===== src/rtl/ecc_err_mgr_pkg.sv =====
// Shared types and constants for the ECC 177 error manager.
package ecc_err_mgr_pkg;

  typedef enum logic [2:0] {
    StIdle,
    StMonitor,
    StReqS,
    StChkS,
    StReqD,
    StChkD
  } err_mgr_state_e;

  // Cycles allowed in a check state before the self-test is declared failed.
  localparam int unsigned ChkTimeout = 15;

  localparam int unsigned StatFault    = 2;
  localparam int unsigned StatDbit     = 1;
  localparam int unsigned StatTestFail = 0;

endpackage


===== src/rtl/ecc_err_sat_cnt.sv =====
// Saturating up-counter with synchronous clear; holds at all-ones instead of wrapping.
module ecc_err_sat_cnt #(
  parameter int unsigned Width = 8
) (
  input  logic             clk,
  input  logic             rst_n,
  input  logic             clr,
  input  logic             inc,
  output logic [Width-1:0] cnt
);

  logic [Width-1:0] cnt_q;

  always_ff @(posedge clk) begin
    if (!rst_n) begin
      cnt_q <= '0;
    end else if (clr) begin
      cnt_q <= '0;
    end else if (inc && (cnt_q != '1)) begin
      cnt_q <= cnt_q + 1'b1;
    end
  end

  assign cnt = cnt_q;

endmodule


===== src/rtl/ecc_177_err_mgr.sv =====
// ECC 177 error manager: error counters, sticky status and irq for the redundant checker.
// Periodic checker self-test is built only when ECC_ERR_MGR_SELFTEST_EN is defined.
module ecc_177_err_mgr
  import ecc_err_mgr_pkg::*;
#(
  parameter int unsigned CNT_WIDTH    = 8,
  parameter int unsigned PERIOD_WIDTH = 16
) (
  input  logic                    clk,
  input  logic                    rst_n,
  input  logic                    rd_vld,
  input  logic                    sbit_err,
  input  logic                    dbit_err,
  input  logic                    ecc_fault,
  input  logic                    cfg_en,
  input  logic [CNT_WIDTH-1:0]    cfg_thr,
  input  logic [PERIOD_WIDTH-1:0] cfg_period,
  input  logic                    clr,
  input  logic                    test_gnt,
  output logic                    fault_detc_en,
  output logic                    test_req,
  output logic                    inj_sbit,
  output logic                    inj_dbit,
  output logic [CNT_WIDTH-1:0]    sbit_cnt,
  output logic [CNT_WIDTH-1:0]    dbit_cnt,
  output logic [2:0]              status,
  output logic                    irq
);

  err_mgr_state_e state_q, state_d;
  logic [2:0]     status_q, status_d;
  logic           fde_q;
  logic           in_mon, sbit_inc, dbit_inc;

  // Only functional reads seen in MONITOR are counted; self-test reads land in CHK states.
  assign in_mon   = (state_q == StMonitor);
  assign sbit_inc = rd_vld & sbit_err & in_mon;
  assign dbit_inc = rd_vld & dbit_err & in_mon;

  ecc_err_sat_cnt #(
    .Width(CNT_WIDTH)
  ) u_sbit_cnt (
    .clk  (clk),
    .rst_n(rst_n),
    .clr  (clr),
    .inc  (sbit_inc),
    .cnt  (sbit_cnt)
  );

  ecc_err_sat_cnt #(
    .Width(CNT_WIDTH)
  ) u_dbit_cnt (
    .clk  (clk),
    .rst_n(rst_n),
    .clr  (clr),
    .inc  (dbit_inc),
    .cnt  (dbit_cnt)
  );

`ifdef ECC_ERR_MGR_SELFTEST_EN
  logic [PERIOD_WIDTH-1:0] period_q, period_d;
  logic [3:0]              tmo_q, tmo_d;
  logic                    tmo_hit;

  assign tmo_hit = (tmo_q == 4'(ChkTimeout - 1));
`else
  logic unused_selftest;
  assign unused_selftest = ^{test_gnt, cfg_period};
`endif

  always_comb begin
    state_d  = state_q;
    status_d = status_q;
    test_req = 1'b0;
    inj_sbit = 1'b0;
    inj_dbit = 1'b0;

    if (rd_vld && ecc_fault) status_d[StatFault] = 1'b1;
    if (dbit_inc)            status_d[StatDbit]  = 1'b1;

`ifdef ECC_ERR_MGR_SELFTEST_EN
    test_req = (state_q == StReqS) || (state_q == StReqD);
`endif

    if (!cfg_en) begin
      state_d = StIdle;
    end else begin
      unique case (state_q)
        StIdle: state_d = StMonitor;
        StMonitor: begin
`ifdef ECC_ERR_MGR_SELFTEST_EN
          if ((cfg_period != '0) && (period_q >= cfg_period - 1'b1)) state_d = StReqS;
`endif
        end
`ifdef ECC_ERR_MGR_SELFTEST_EN
        StReqS: begin
          if (test_gnt) begin
            inj_sbit = 1'b1;
            state_d  = StChkS;
          end
        end
        StChkS: begin
          if (rd_vld && sbit_err && !dbit_err) begin
            state_d = StReqD;
          end else if (rd_vld || tmo_hit) begin
            status_d[StatTestFail] = 1'b1;
            state_d                = StMonitor;
          end
        end
        StReqD: begin
          if (test_gnt) begin
            inj_dbit = 1'b1;
            state_d  = StChkD;
          end
        end
        StChkD: begin
          if (rd_vld || tmo_hit) begin
            if (!(rd_vld && dbit_err)) status_d[StatTestFail] = 1'b1;
            state_d = StMonitor;
          end
        end
`endif
        default: state_d = StIdle;
      endcase
    end

    // Clear wins over any same-cycle status event; the FSM itself is left alone.
    if (clr) status_d = '0;

`ifdef ECC_ERR_MGR_SELFTEST_EN
    period_d = (in_mon && (state_d == StMonitor)) ? period_q + 1'b1 : '0;
    tmo_d    = (state_d == state_q) ? tmo_q + 1'b1 : '0;
`endif
  end

  always_ff @(posedge clk) begin
    if (!rst_n) begin
      state_q  <= StIdle;
      status_q <= '0;
      fde_q    <= 1'b0;
    end else begin
      state_q  <= state_d;
      status_q <= status_d;
      fde_q    <= cfg_en;
    end
  end

`ifdef ECC_ERR_MGR_SELFTEST_EN
  always_ff @(posedge clk) begin
    if (!rst_n) begin
      period_q <= '0;
      tmo_q    <= '0;
    end else begin
      period_q <= period_d;
      tmo_q    <= tmo_d;
    end
  end
`endif

  assign fault_detc_en = fde_q;
  assign status        = status_q;
  assign irq           = (|status_q) || ((cfg_thr != '0) && (sbit_cnt >= cfg_thr));

endmodule


===== config.mk =====
export PLATFORM = asap7
export DESIGN_NAME = ecc_177_err_mgr
export DESIGN_NICKNAME = d
export VERILOG_FILES = /design/src/rtl/ecc_err_mgr_pkg.sv /design/src/rtl/ecc_err_sat_cnt.sv /design/src/rtl/ecc_177_err_mgr.sv
export SDC_FILE = /design/constraint.sdc
export NUM_CORES = 1
export LEC_CHECK = 0
export BUFFER_PORTS_ARGS = -buffer_cell BUFx2_ASAP7_75t_R
export CAP_MARGIN = 20
export CELL_PAD_IN_SITES_DETAIL_PLACEMENT = 1
export CELL_PAD_IN_SITES_GLOBAL_PLACEMENT = 2
export CORE_MARGIN = 1.5
export CORE_UTILIZATION = 30
export CORNER = TC
export CTS_CLUSTER_DIAMETER = 30
export DETAILED_ROUTE_END_ITERATION = 12
export GPL_TIMING_DRIVEN = 0
export PLACE_DENSITY = 0.85
export REMOVE_ABC_BUFFERS = 1
export SYNTH_ARGS = -nofsm -noshare
export SYNTH_HDL_FRONTEND = slang
export SYNTH_SLANG_ARGS = --single-unit

===== constraint.sdc =====
# times in ps, capacitances in fF
create_clock -name clk -period 612 [get_ports clk]
set_input_delay 122.4 -clock clk [delete_from_list [all_inputs] [get_ports clk]]
set_output_delay 122.4 -clock clk [all_outputs]
set_load 5 [all_outputs]

## Word level (Yosys, flattened, before mapping)

Index checks and enable logic that the tools add are counted.

| cells by class | value |
|---|---|
| eq/ne operators | 3 |
| reduce and logical (&&, ||, !) cells | 10 |
| add/subtract/negate cells | 2 |
| multiplexer cells | 1 |
| bitwise logic cells | 5 |
| magnitude comparators | 1 |

Operator list:

| kind | count |
|---|---|
| adder 8 x 1 -> 8 bit (second input constant) | 2 |
| != test 8 bit (second input constant) | 2 |
| greater-or-equal comparator 8 bit | 1 |
| nonzero test 8 bit | 1 |
| one-hot mux 3 bit (2 select lines) | 1 |
| bitwise AND 1 bit | 4 |
| logical AND 1 bit | 4 |
| OR reduction 2 bit | 2 |
| equality test 3 x 1 -> 1 bit (second input constant) | 1 |
| logical NOT 3 bit | 1 |
| AND reduction 2 bit | 1 |
| logical OR 1 bit | 1 |
| NOT 1 bit | 1 |

| word-level totals | value |
|---|---|
| output and inout bits | 24 |
| flip-flop bits (word level) | 22 |

## Longest topological paths before layout

Gate-level depths: netlist (run 1).

| depth | value |
|---|---|
| word-level depth | 3 |
| gate-level depth with buffers | 5 |
| depth with buffers taken out | 4 |

## Hierarchy

A second synthesis (run 1) with hierarchy kept.

| second synthesis, totals | value |
|---|---|
| cell total of the unflattened synthesis | 152 |
| area, all modules | 17.321 µm² |

By module, submodules not included:

| module | area each (µm²) | cells each | instances |
|---|---|---|---|
| ecc_err_sat_cnt | 6.051 | 51 | 2 |
| ecc_177_err_mgr | 5.220 | 50 | 1 |

## Least setup slack after synthesis (run 1)

OpenSTA, ideal clock, no wires.

| path | value |
|---|---|
| path kind | input to output |
| start point | in cfg_thr[0] |
| end point | out irq |
| stages | 4 |
| arrival time | 244.3 ps |
| data required time | 489.6 ps |
| setup slack | 245.3 ps |
| path through | OA211x2 > AO21x1 > AO221x1 > AOI221x1 |

| between the ends | value |
|---|---|
| word-level cells in the longest chain between the ends | 3 |

Ends and longest elaborated chain:

| element | RTL line | text |
|---|---|---|
| from (decl) | ecc_177_err_mgr.sv:16 | `input logic [CNT_WIDTH-1:0] cfg_thr,` |
| greater-or-equal comparator 8 bit / nonzero test 8 bit (equally long branches) | ecc_177_err_mgr.sv:162 | `assign irq = (\|status_q) \|\| ((cfg_thr != '0) && (sbit_cnt >= cfg_thr));` |
| logical AND 1 bit * | ecc_177_err_mgr.sv:162 |  |
| logical OR 1 bit * | ecc_177_err_mgr.sv:162 |  |
| to (decl) | ecc_177_err_mgr.sv:27 | `output logic irq` |

Mark *: on every way between the ends. The rest lies on a longest branch, timed or not.

## Final worst setup path (run 1)

Ends and elaborated chain as after synthesis.

==> out/summary.txt, run 1 <==
initial core utilization: 30.6%
Clock Skews: 4.77 ps
P_sw: 0.0000172 W
worst slack, placed: 217 ps
Fin. Hold Viols: 0
Max Cap Viol: 0
clk buf depth: 2
Seq/Total Area, Yosys: 35.3%
unrepaired setup endpoints after global routing: no
Final Power: 0.0000672 W
Placed Cells: 223
residual DRC count: 0
hold buffer count at CTS: 0
Area contributors post-synth: DFFHQNx1 35%, INVx1 6.4%, AND3x1 5.8%
width of the die: 10.4 um
register share of total power: 58.0%
number of inserted diodes: 0
largest net degree at the start of global routing: 15
Yosys Warn Count: 1
critical path peak fanout: 2
CTS tree: done
dominant cell type by area after synthesis: DFFHQNx1
CP arrival: 271 ps
Die Area: 109 um^2
drt first-iter violations: 20
Slew @ Worst Pin: 75.1 ps
synthesized area per cell: 0.119 um^2
crit end category: output pin
H-tree depth: 1
grt ovf: 0
Clk network pwr share: 30.0%
Post-Syn Area: 16.5 um^2
IO buf count: 35
All-Layer GR Usage: 4.38%
Post-Syn Instances: 139
period utilization: 64.3%
worst setup path category: in -> out
Post-Layout Cell Count: 227
Switching Fraction: 25.6%
top_reg_cell synth: DFFHQNx1
Row Count: 27
die height: 10.4 um
cts repair resizes: 0
Syn-to-layout area delta: 23.8%
Core Area: 53.9 um^2
Combinational Power Share: 12.0%
number of fill cells: 363
setup ws final: 218 ps
fmax: 2540 MHz
worst endpoint required time: 490 ps
Final setup viols: 0
Num Clock Sinks: 20
first-pass GRT wire length: 640 um
Slew Limit Headroom: 76.5%
postcts setup bufs: 0
Final HPWL DP: 330 um
RePlAce Congestion: 0.499
status: finished clean
Clock Latency Late Sink: 47 ps
internal power: 0.0000499 W
leak pwr: 17.6 nW
drt wl/cell: 1.74 um
I/O pin count: 57
Via Count: 1355
Nets: 207
Yosys reg bits: 20
Worst Hold Class: reg -> reg
Clock Tree Root: BUFx2
CTS Buf Count: 3
first drt pass iteration count: 4
Clock transition at path regs: 37 ps
Max Slew Vio Count: 0
Max VDD drop: 0.000825 V
distinct cell type count after synthesis: 29
routed vias/inst: 5.97
Antenna Nets Post-Route: 0
top cell type's share of synthesized area: 35.3%
Post-Route WL: 394 um
share of layout cells above drive strength 1: 34.1%
vias in the first global route: 1430
Pwr Density: 3280 mW/mm^2
fin crit period: 394 ps
setup_tns: 0 ps
CP startpoint kind: input port
Async S/R FF share, synth: 0%
## sequential cells by signal, summed over array words and instances (netlist names)
signal / flops
fault_detc_en: 1
u_sbit_cnt.cnt: 8
status: 2
state_q: 1
u_dbit_cnt.cnt: 8
## cells by family (layout without fill, tap and decap cells)
group                    after synthesis  count (layout)  synth area share, %
other                                  1               4                0.265
flip-flops                            20              20                 35.3
AND/OR/NAND/NOR                       54              54                 31.2
buffers and inverters                 32              63                 10.3
adder cells (fa/ha/maj)                1               1                0.794
AO/OA/AOI/OAI                         31              31                 22.1
## critical path, stage by stage
cell and delay [ps]:
BUFx2 16, OA211x2 34, AO21x1 23, AO221x1 30, AOI221x1 15, BUFx2 29
## Yosys cell counts (2+ instances only)
cell type and n:
AOI21x1 2, OR4x2 2, AO21x1 8, OAI21x1 6, INVx1 24, AND3x1 11, AND2x2 6, AND5x1 3
NAND2x1 6, OR4x1 6, OA22x2 3, DFFHQNx1 20, OA211x2 6, OR3x1 8, NOR2x1 5, BUFx2 7
OR5x1 4
## layout by cell type, fill, tap and decap left out, types with 2 or more instances in the layout
cell type / instances
AO21x1: 8
BUFx2: 38
DFFHQNx1: 20
AOI21x1: 2
OR4x2: 2
NAND2x1: 6
OAI21x1: 6
OR4x1: 6
OA22x2: 3
OR5x1: 4
AND3x1: 11
AND5x1: 3
OR3x1: 8
INVx1: 24
OA211x2: 6
TIELOx1: 4
NOR2x1: 5
AND2x2: 6
## final timing paths
kind                            slack (ps)                end               from  cells past startpoint
worst max register to register         344  u_dbit_cnt.cnt[2]  u_dbit_cnt.cnt[3]                      4
worst max-delay path                   218                irq         cfg_thr[0]                      6
worst min-delay path                    58  u_dbit_cnt.cnt[7]  u_dbit_cnt.cnt[7]                      1
worst min register to register          58  u_dbit_cnt.cnt[7]  u_dbit_cnt.cnt[7]                      1
## stage by stage
step | hold slack (ps) | instance area, um^2 | utilization (%)
final | 58.2 | 20.5 | 37.9
after global routing | 60.9 | 20.5 | 37.9
after CTS | 58.1 | 20.5 | 37.9
after detailed placement | 58.8 | 20.1 | 37.3
after global placement | 57.3 | 20.1 | 37.3
after floorplan | 54.7 | 16.0 | -
## per-layer routing
| metal | part of all wire [%] | vias to the layer above | track usage, % | wire length, um |
|---|---|---|---|---|
| M1 | - | 555 | - | - |
| M6 | 0 | 0 | 0 | 0 |
| M7 | 0 | - | 0 | 0 |
| M2 | 38 | 711 | 8.28 | 150 |
| M4 | 9.6 | 21 | 2.28 | 38 |
| M3 | 48 | 68 | 9.35 | 189 |
| M5 | 3.8 | 0 | 1.25 | 15 |
## final cells by class
cell class	count	area [um^2]	area share, %
clock buffer	4	0.335	1.64
multi-input combinational	86	8.94	43.7
inverter	24	1.05	5.13
tap	54	1.57	7.70
tie	4	0.175	0.855
timing repair buffer	35	2.55	12.5
sequential	20	5.83	28.5
## power by group through the flow
stage | sequential [W] | combinational (W) | clock, W
final | 0.0000389 | 0.00000808 | 0.0000202
after global routing | 0.0000390 | 0.00000846 | 0.0000215
after CTS | 0.0000390 | 0.00000810 | 0.0000205
after detailed placement | 0.0000407 | 0.00000807 | 0
after global placement | 0.0000407 | 0.00000798 | 0
after floorplan | 0.0000407 | 0.00000487 | 0
(Power assumes the default switching activity.)
==> run 2, diff against run 1 <==
Settings changed: CORE_UTILIZATION 30 to 25, PLACE_DENSITY 0.85 to 0.76.
Clock period 612 ps to 360 ps, I/O delays scaled along.
==> run 2 against run 1 <==
Effect of this change:
- sequential share of layout area fell by 0.10 points
- sequential cell count stayed put
- count of clock-buffer cells in the layout decreased by 1
- final cell count increased by 1.8%
- utilization fell by 5.6 points
- combinational power grew 70%
- clock power rose by 54%
- critical path depth fell by 1
- wire length is 0.76% higher
- register-to-register slack worse by 250 ps
- die area rose by 14%
==> out/summary.txt, run 2 (synthesis results as in run 1) <==
status: finished clean (unchanged)
M4 WL: 42 um (was 38 um)
IO buf count: 35 (unchanged)
design area: 20.5 um^2 (about the same)
fin crit period: 345 ps
Num Clock Sinks: 20 (unchanged)
Core Area: 63.4 um^2 (was 53.9 um^2)
die height: 11.1 um (was 10.4 um)
Register Area: 5.83 um^2 (unchanged)
setup_tns: 0 ps (unchanged)
I/O pin count: 57 (unchanged)
flop2flop setup slack: 94 ps (was 344 ps)
routed vias/inst: 5.73 (was 5.97)
largest net degree at the start of global routing: 15 (unchanged)
source of the worst hold timing path: cfg_en (was u_dbit_cnt.cnt[7])
Post-Route WL: 397 um (was 394 um)
Hold Path Stages: 2 (was 1)
Clock Latency Late Sink: 48 ps (was 47 ps)
most frequent cells in the layout: 38 x BUFx2, 24 x INVx1, 20 x DFFHQNx1 (unchanged)
Max Cap Viol: 0 (unchanged)
CTS Buf Count: 3 (unchanged)
first-pass GRT wire length: 650 um (was 640 um)
Die Area: 124 um^2 (was 109 um^2)
first drt pass iteration count: 3 (was 4)
cts repair resizes: 0 (unchanged)
critical path peak fanout: 6 (was 2)
Slew @ Worst Pin: 77.1 ps (was 75.1 ps)
leak pwr: 17.6 nW (about the same)
Clock Tree Root: BUFx2 (unchanged)
CP arrival: 273 ps (was 271 ps)
Antenna Nets Post-Route: 0 (unchanged)
worst setup path category: reg -> out (was in -> out)
Fin. Hold Viols: 0 (unchanged)
residual DRC count: 0 (unchanged)
WL M2: 165 um (was 150 um)
routed wl M3: 179 um (was 189 um)
commonest non-fill, non-tap cell in the layout: BUFx2 (unchanged)
CP Launch Point: u_sbit_cnt.cnt[0] (was cfg_thr[0])
Slew Limit Headroom: 75.9% (was 76.5%)
number of inserted diodes: 0 (unchanged)
Nets: 207 (unchanged)
Pwr Density: 5410 mW/mm^2 (was 3280 mW/mm^2)
worst endpoint required time: 288 ps (was 490 ps)
hold buffer count at CTS: 0 (unchanged)
CTS tree: done (unchanged)
Max VDD drop: 0.00119 V (was 0.000825 V)
drt first-iter violations: 16 (was 20)
Final HPWL DP: 333 um (was 330 um)
Via Count: 1324 (was 1355)
drt wl/cell: 1.72 um (was 1.74 um)
cells on worst reg2reg path: 4 (unchanged)
share of layout cells above drive strength 1: 34.1% (unchanged)
Row Count: 29 (was 27)
H-tree depth: 1 (unchanged)
Area after DPL: 20.2 um^2 (was 20.1 um^2)
initial core utilization: 26.0% (was 30.6%)
RePlAce Congestion: 0.485 (was 0.499)
CP startpoint kind: register (was input port)
All-Layer GR Usage: 3.95% (was 4.38%)
WHS: 36.6 ps (was 58.2 ps)
grt ovf: 0 (unchanged)
period utilization: 95.9%
Critical R2R Launch: u_dbit_cnt.cnt[3] (unchanged)
width of the die: 11.1 um (was 10.4 um)
postcts setup bufs: 0 (unchanged)
fmax: 2900 MHz
FF-to-FF End: u_dbit_cnt.cnt[5] (was u_dbit_cnt.cnt[2])
Clock Skews: 5.99 ps (was 4.77 ps)
unrepaired setup endpoints after global routing: no (unchanged)
Clock transition at path regs: 39 ps (was 37 ps)
Hold EP: fault_detc_en (was u_dbit_cnt.cnt[7])
Syn-to-layout area delta: 24.3% (was 23.8%)
area of the multi-input gates: 8.94 um^2 (unchanged)
crit end category: output pin (unchanged)
clk buf depth: 2 (unchanged)
Max Slew Vio Count: 0 (unchanged)
number of fill cells: 403 (was 363)
vias in the first global route: 1369 (was 1430)
Worst Hold Class: in -> reg (was reg -> reg)
Final setup viols: 0 (unchanged)
[run 2: where the power goes]
part	leakage, nW	switching, W	internal [W]	total, W
clock network	0.281	0.0000213	0.00000982	0.0000312
logic	12.9	0.00000821	0.00000552	0.0000137
registers	4.40	0.000000514	0.0000657	0.0000662
total	17.6	0.0000301	0.0000810	0.000111
[run 2: per-layer routing]
| layer | global-route usage [%] | share of wire, % | up-vias |
|---|---|---|---|
| M4 | 2.11 | 11 | 13 |
| M7 | 0 | 0 | - |
| M1 | - | - | 555 |
| M6 | 0 | 0 | 0 |
| M2 | 8.80 | 42 | 697 |
| M3 | 7.23 | 45 | 59 |
| M5 | 1.14 | 2.5 | 0 |
[run 2: worst max-delay path by stage]
stage,slack (ps),endpoint,cells after the start
floorplan,92,irq,4
global placement,68,irq,6
detailed placement,65,irq,6
CTS,14,irq,5
global route,6,irq,5
finish,15,irq,5
[run 2: final cells by class]
class                           instances  area share, %
Clock buffer                            3           1.07
Sequential cell                        20           28.4
Tap cell                               58           8.24
Multi-Input combinational cell         86           43.5
Inverter                               24           5.11
Timing Repair Buffer                   35           12.4
Clock inverter                          1          0.355
Tie cell                                4          0.852
[run 2: critical path, stage by stage (launching register included)]
cell	delay [ps]
DFFHQNx1	75
OA211x2	50
AO21x1	22
AO221x1	31
AOI221x1	16
BUFx2	30
[run 2: stage by stage]
step / util, % / total power (W) / worst slack (ps) / instances
2_1_floorplan: - / 0.0000774 / 91.8 / 134
3_3_place_gp: 31.9 / 0.0000829 / 67.6 / 227
3_5_place_dp: 31.9 / 0.0000831 / 64.6 / 227
4_1_cts: 32.4 / 0.000112 / 14.1 / 231
5_1_grt: 32.4 / 0.000114 / 5.97 / 231
6_report: 32.4 / 0.000111 / 14.9 / 231
==> run 3, diff against run 2 <==
Settings changed: CELL_PAD_IN_SITES_DETAIL_PLACEMENT 1 to default, CELL_PAD_IN_SITES_GLOBAL_PLACEMENT 2 to default, CORE_ASPECT_RATIO from default to 0.9, CORE_UTILIZATION 25 to 30, PLACE_DENSITY 0.76 to 0.57.
==> run 3 against run 2 <==
Effect of this change:
- worst hold slack improved by 5.7 ps
- global-route usage is 0.18 points higher
- final area down 1.5%
- critical path depth did not move
- non-clock buffer count is the same
- sequential share of layout area increased by 0.43 points
- highest routed layer unchanged
- worst setup slack gained 8.4 ps
- combinational power about the same
- critical path type unchanged
- count of clock-buffer cells in the layout is the same
- largest cell class unchanged
==> out/summary.txt, run 3 (synthesis results as in run 1) <==
Critical R2R Launch: u_dbit_cnt.cnt[3] (unchanged)
Final setup viols: 0 (unchanged)
setup_tns: 0 ps (unchanged)
Slew @ Worst Pin: 74.0 ps (was 77.1 ps)
cts repair resizes: 0 (unchanged)
Final Power: 0.000108 W (was 0.000111 W)
first drt pass iteration count: 2 (was 3)
I/O pin count: 57 (unchanged)
fmax: 2970 MHz (was 2900 MHz)
drt wl/cell: 1.64 um (was 1.72 um)
critical path peak fanout: 6 (unchanged)
period utilization: 93.5% (was 95.9%)
Clock Latency Late Sink: 45 ps (was 48 ps)
CP arrival: 265 ps (was 273 ps)
WL M2: 154 um (was 165 um)
All-Layer GR Usage: 4.13% (was 3.95%)
residual DRC count: 0 (unchanged)
worst setup path category: reg -> out (unchanged)
CP startpoint kind: register (unchanged)
largest net degree at the start of global routing: 15 (unchanged)
Antenna Nets Post-Route: 0 (unchanged)
first-pass GRT wire length: 589 um (was 650 um)
routed vias/inst: 5.98 (was 5.73)
initial core utilization: 31.5% (was 26.0%)
drt first-iter violations: 14 (was 16)
die height: 10.0 um (was 11.1 um)
Clock Tree Root: BUFx2 (unchanged)
source of the worst hold timing path: cfg_en (unchanged)
Nets: 207 (unchanged)
grt ovf: 0 (unchanged)
postcts setup bufs: 0 (unchanged)
Pwr Density: 5320 mW/mm^2 (was 5410 mW/mm^2)
Slew Limit Headroom: 76.9% (was 75.9%)
unrepaired setup endpoints after global routing: no (unchanged)
commonest non-fill, non-tap cell in the layout: BUFx2 (unchanged)
Max Slew Vio Count: 0 (unchanged)
Fin. Hold Viols: 0 (unchanged)
setup ws final: 23.3 ps (was 14.9 ps)
FF-to-FF End: u_dbit_cnt.cnt[5] (unchanged)
width of the die: 10.8 um (was 11.1 um)
share of layout cells above drive strength 1: 33.7% (was 34.1%)
Syn-to-layout area delta: 22.4% (was 24.3%)
Max VDD drop: 0.00162 V (was 0.00119 V)
hold buffer count at CTS: 0 (unchanged)
worst slack, placed: 66.5 ps (was 64.6 ps)
crit end category: output pin (unchanged)
Hold Path Stages: 2 (unchanged)
CTS Buf Count: 3 (unchanged)
vias in the first global route: 1240 (was 1369)
flop2flop setup slack: 96 ps (was 94 ps)
number of fill cells: 264 (was 403)
routed wl M3: 143 um (was 179 um)
clk buf depth: 2 (unchanged)
H-tree depth: 1 (unchanged)
number of inserted diodes: 0 (unchanged)
Clock transition at path regs: 31 ps (was 39 ps)
Final HPWL DP: 301 um (was 333 um)
Via Count: 1327 (was 1324)
Core Area: 52.5 um^2 (was 63.4 um^2)
worst endpoint required time: 288 ps (about the same)
CTS tree: done (unchanged)
Hold EP: state_q[0] (was fault_detc_en)
Die Area: 109 um^2 (was 124 um^2)
Worst Hold Class: in -> reg (unchanged)
top layer used by detailed routing: M5 (unchanged)
Row Count: 25 (was 29)
leak pwr: 17.5 nW (was 17.6 nW)
Post-Route WL: 363 um (was 397 um)
status: finished clean (unchanged)
Clock Skews: 3.97 ps (was 5.99 ps)
Max Cap Viol: 0 (unchanged)
fin crit period: 337 ps (was 345 ps)
IO buf count: 35 (unchanged)
cells on worst reg2reg path: 4 (unchanged)
Num Clock Sinks: 20 (unchanged)
RePlAce Congestion: 0.504 (was 0.485)
most frequent cells in the layout: 38 x BUFx2, 24 x INVx1, 20 x DFFHQNx1 (unchanged)
M4 WL: 48 um (was 42 um)
==> run 3: critical path: stages, from the launching register on <==
cell	delay [ps]
DFFHQNx1	73
OA211x2	49
AO21x1	22
AO221x1	30
AOI221x1	15
BUFx2	29
==> run 3: cell type report <==
cell class	count	area [um^2]	share of cell area, %
inverters	24	1.05	5.19
well taps	50	1.46	7.21
tie cells	4	0.175	0.865
multi-input cells	86	8.94	44.2
flip-flops and latches	20	5.83	28.8
repair buffers	35	2.55	12.6
clock buffers	3	0.219	1.08
==> run 3: worst max-delay path by stage <==
stage          depth (start not counted)              start  slack (ps)   to
2_1_floorplan                          4  u_sbit_cnt.cnt[0]          92  irq
3_3_place_gp                           6         cfg_thr[0]          67  irq
3_5_place_dp                           6         cfg_thr[0]          66  irq
4_1_cts                                5  u_sbit_cnt.cnt[0]          21  irq
5_1_grt                                5  u_sbit_cnt.cnt[0]          14  irq
6_report                               5  u_sbit_cnt.cnt[0]          23  irq
==> run 3: power by group <==
| group | total, W | internal (W) | switching (W) |
|---|---|---|---|
| Sequential | 0.0000663 | 0.0000657 | 0.000000527 |
| Combinational | 0.0000137 | 0.00000552 | 0.00000812 |
| Clock | 0.0000277 | 0.00000874 | 0.0000189 |
| Total | 0.000108 | 0.0000800 | 0.0000276 |
==> run 3: layer usage <==
metal,global-route usage [%],vias to the layer above
M2,10.1,680
M5,1.32,0
M3,6.63,80
M7,0,-
M1,-,554
M4,2.33,13
M6,0,0
==> run 3: stage by stage <==
stage               hold WS, ps  util, %  cell area [um^2]  instances
global route               38.3     38.5              20.2        222
detailed placement         57.8     38.1              20.0        219
finish                     42.3     38.5              20.2        222
global placement           57.4     38.1              20.0        219
floorplan                  54.7        -              16.0        134
CTS                        39.3     38.5              20.2        222
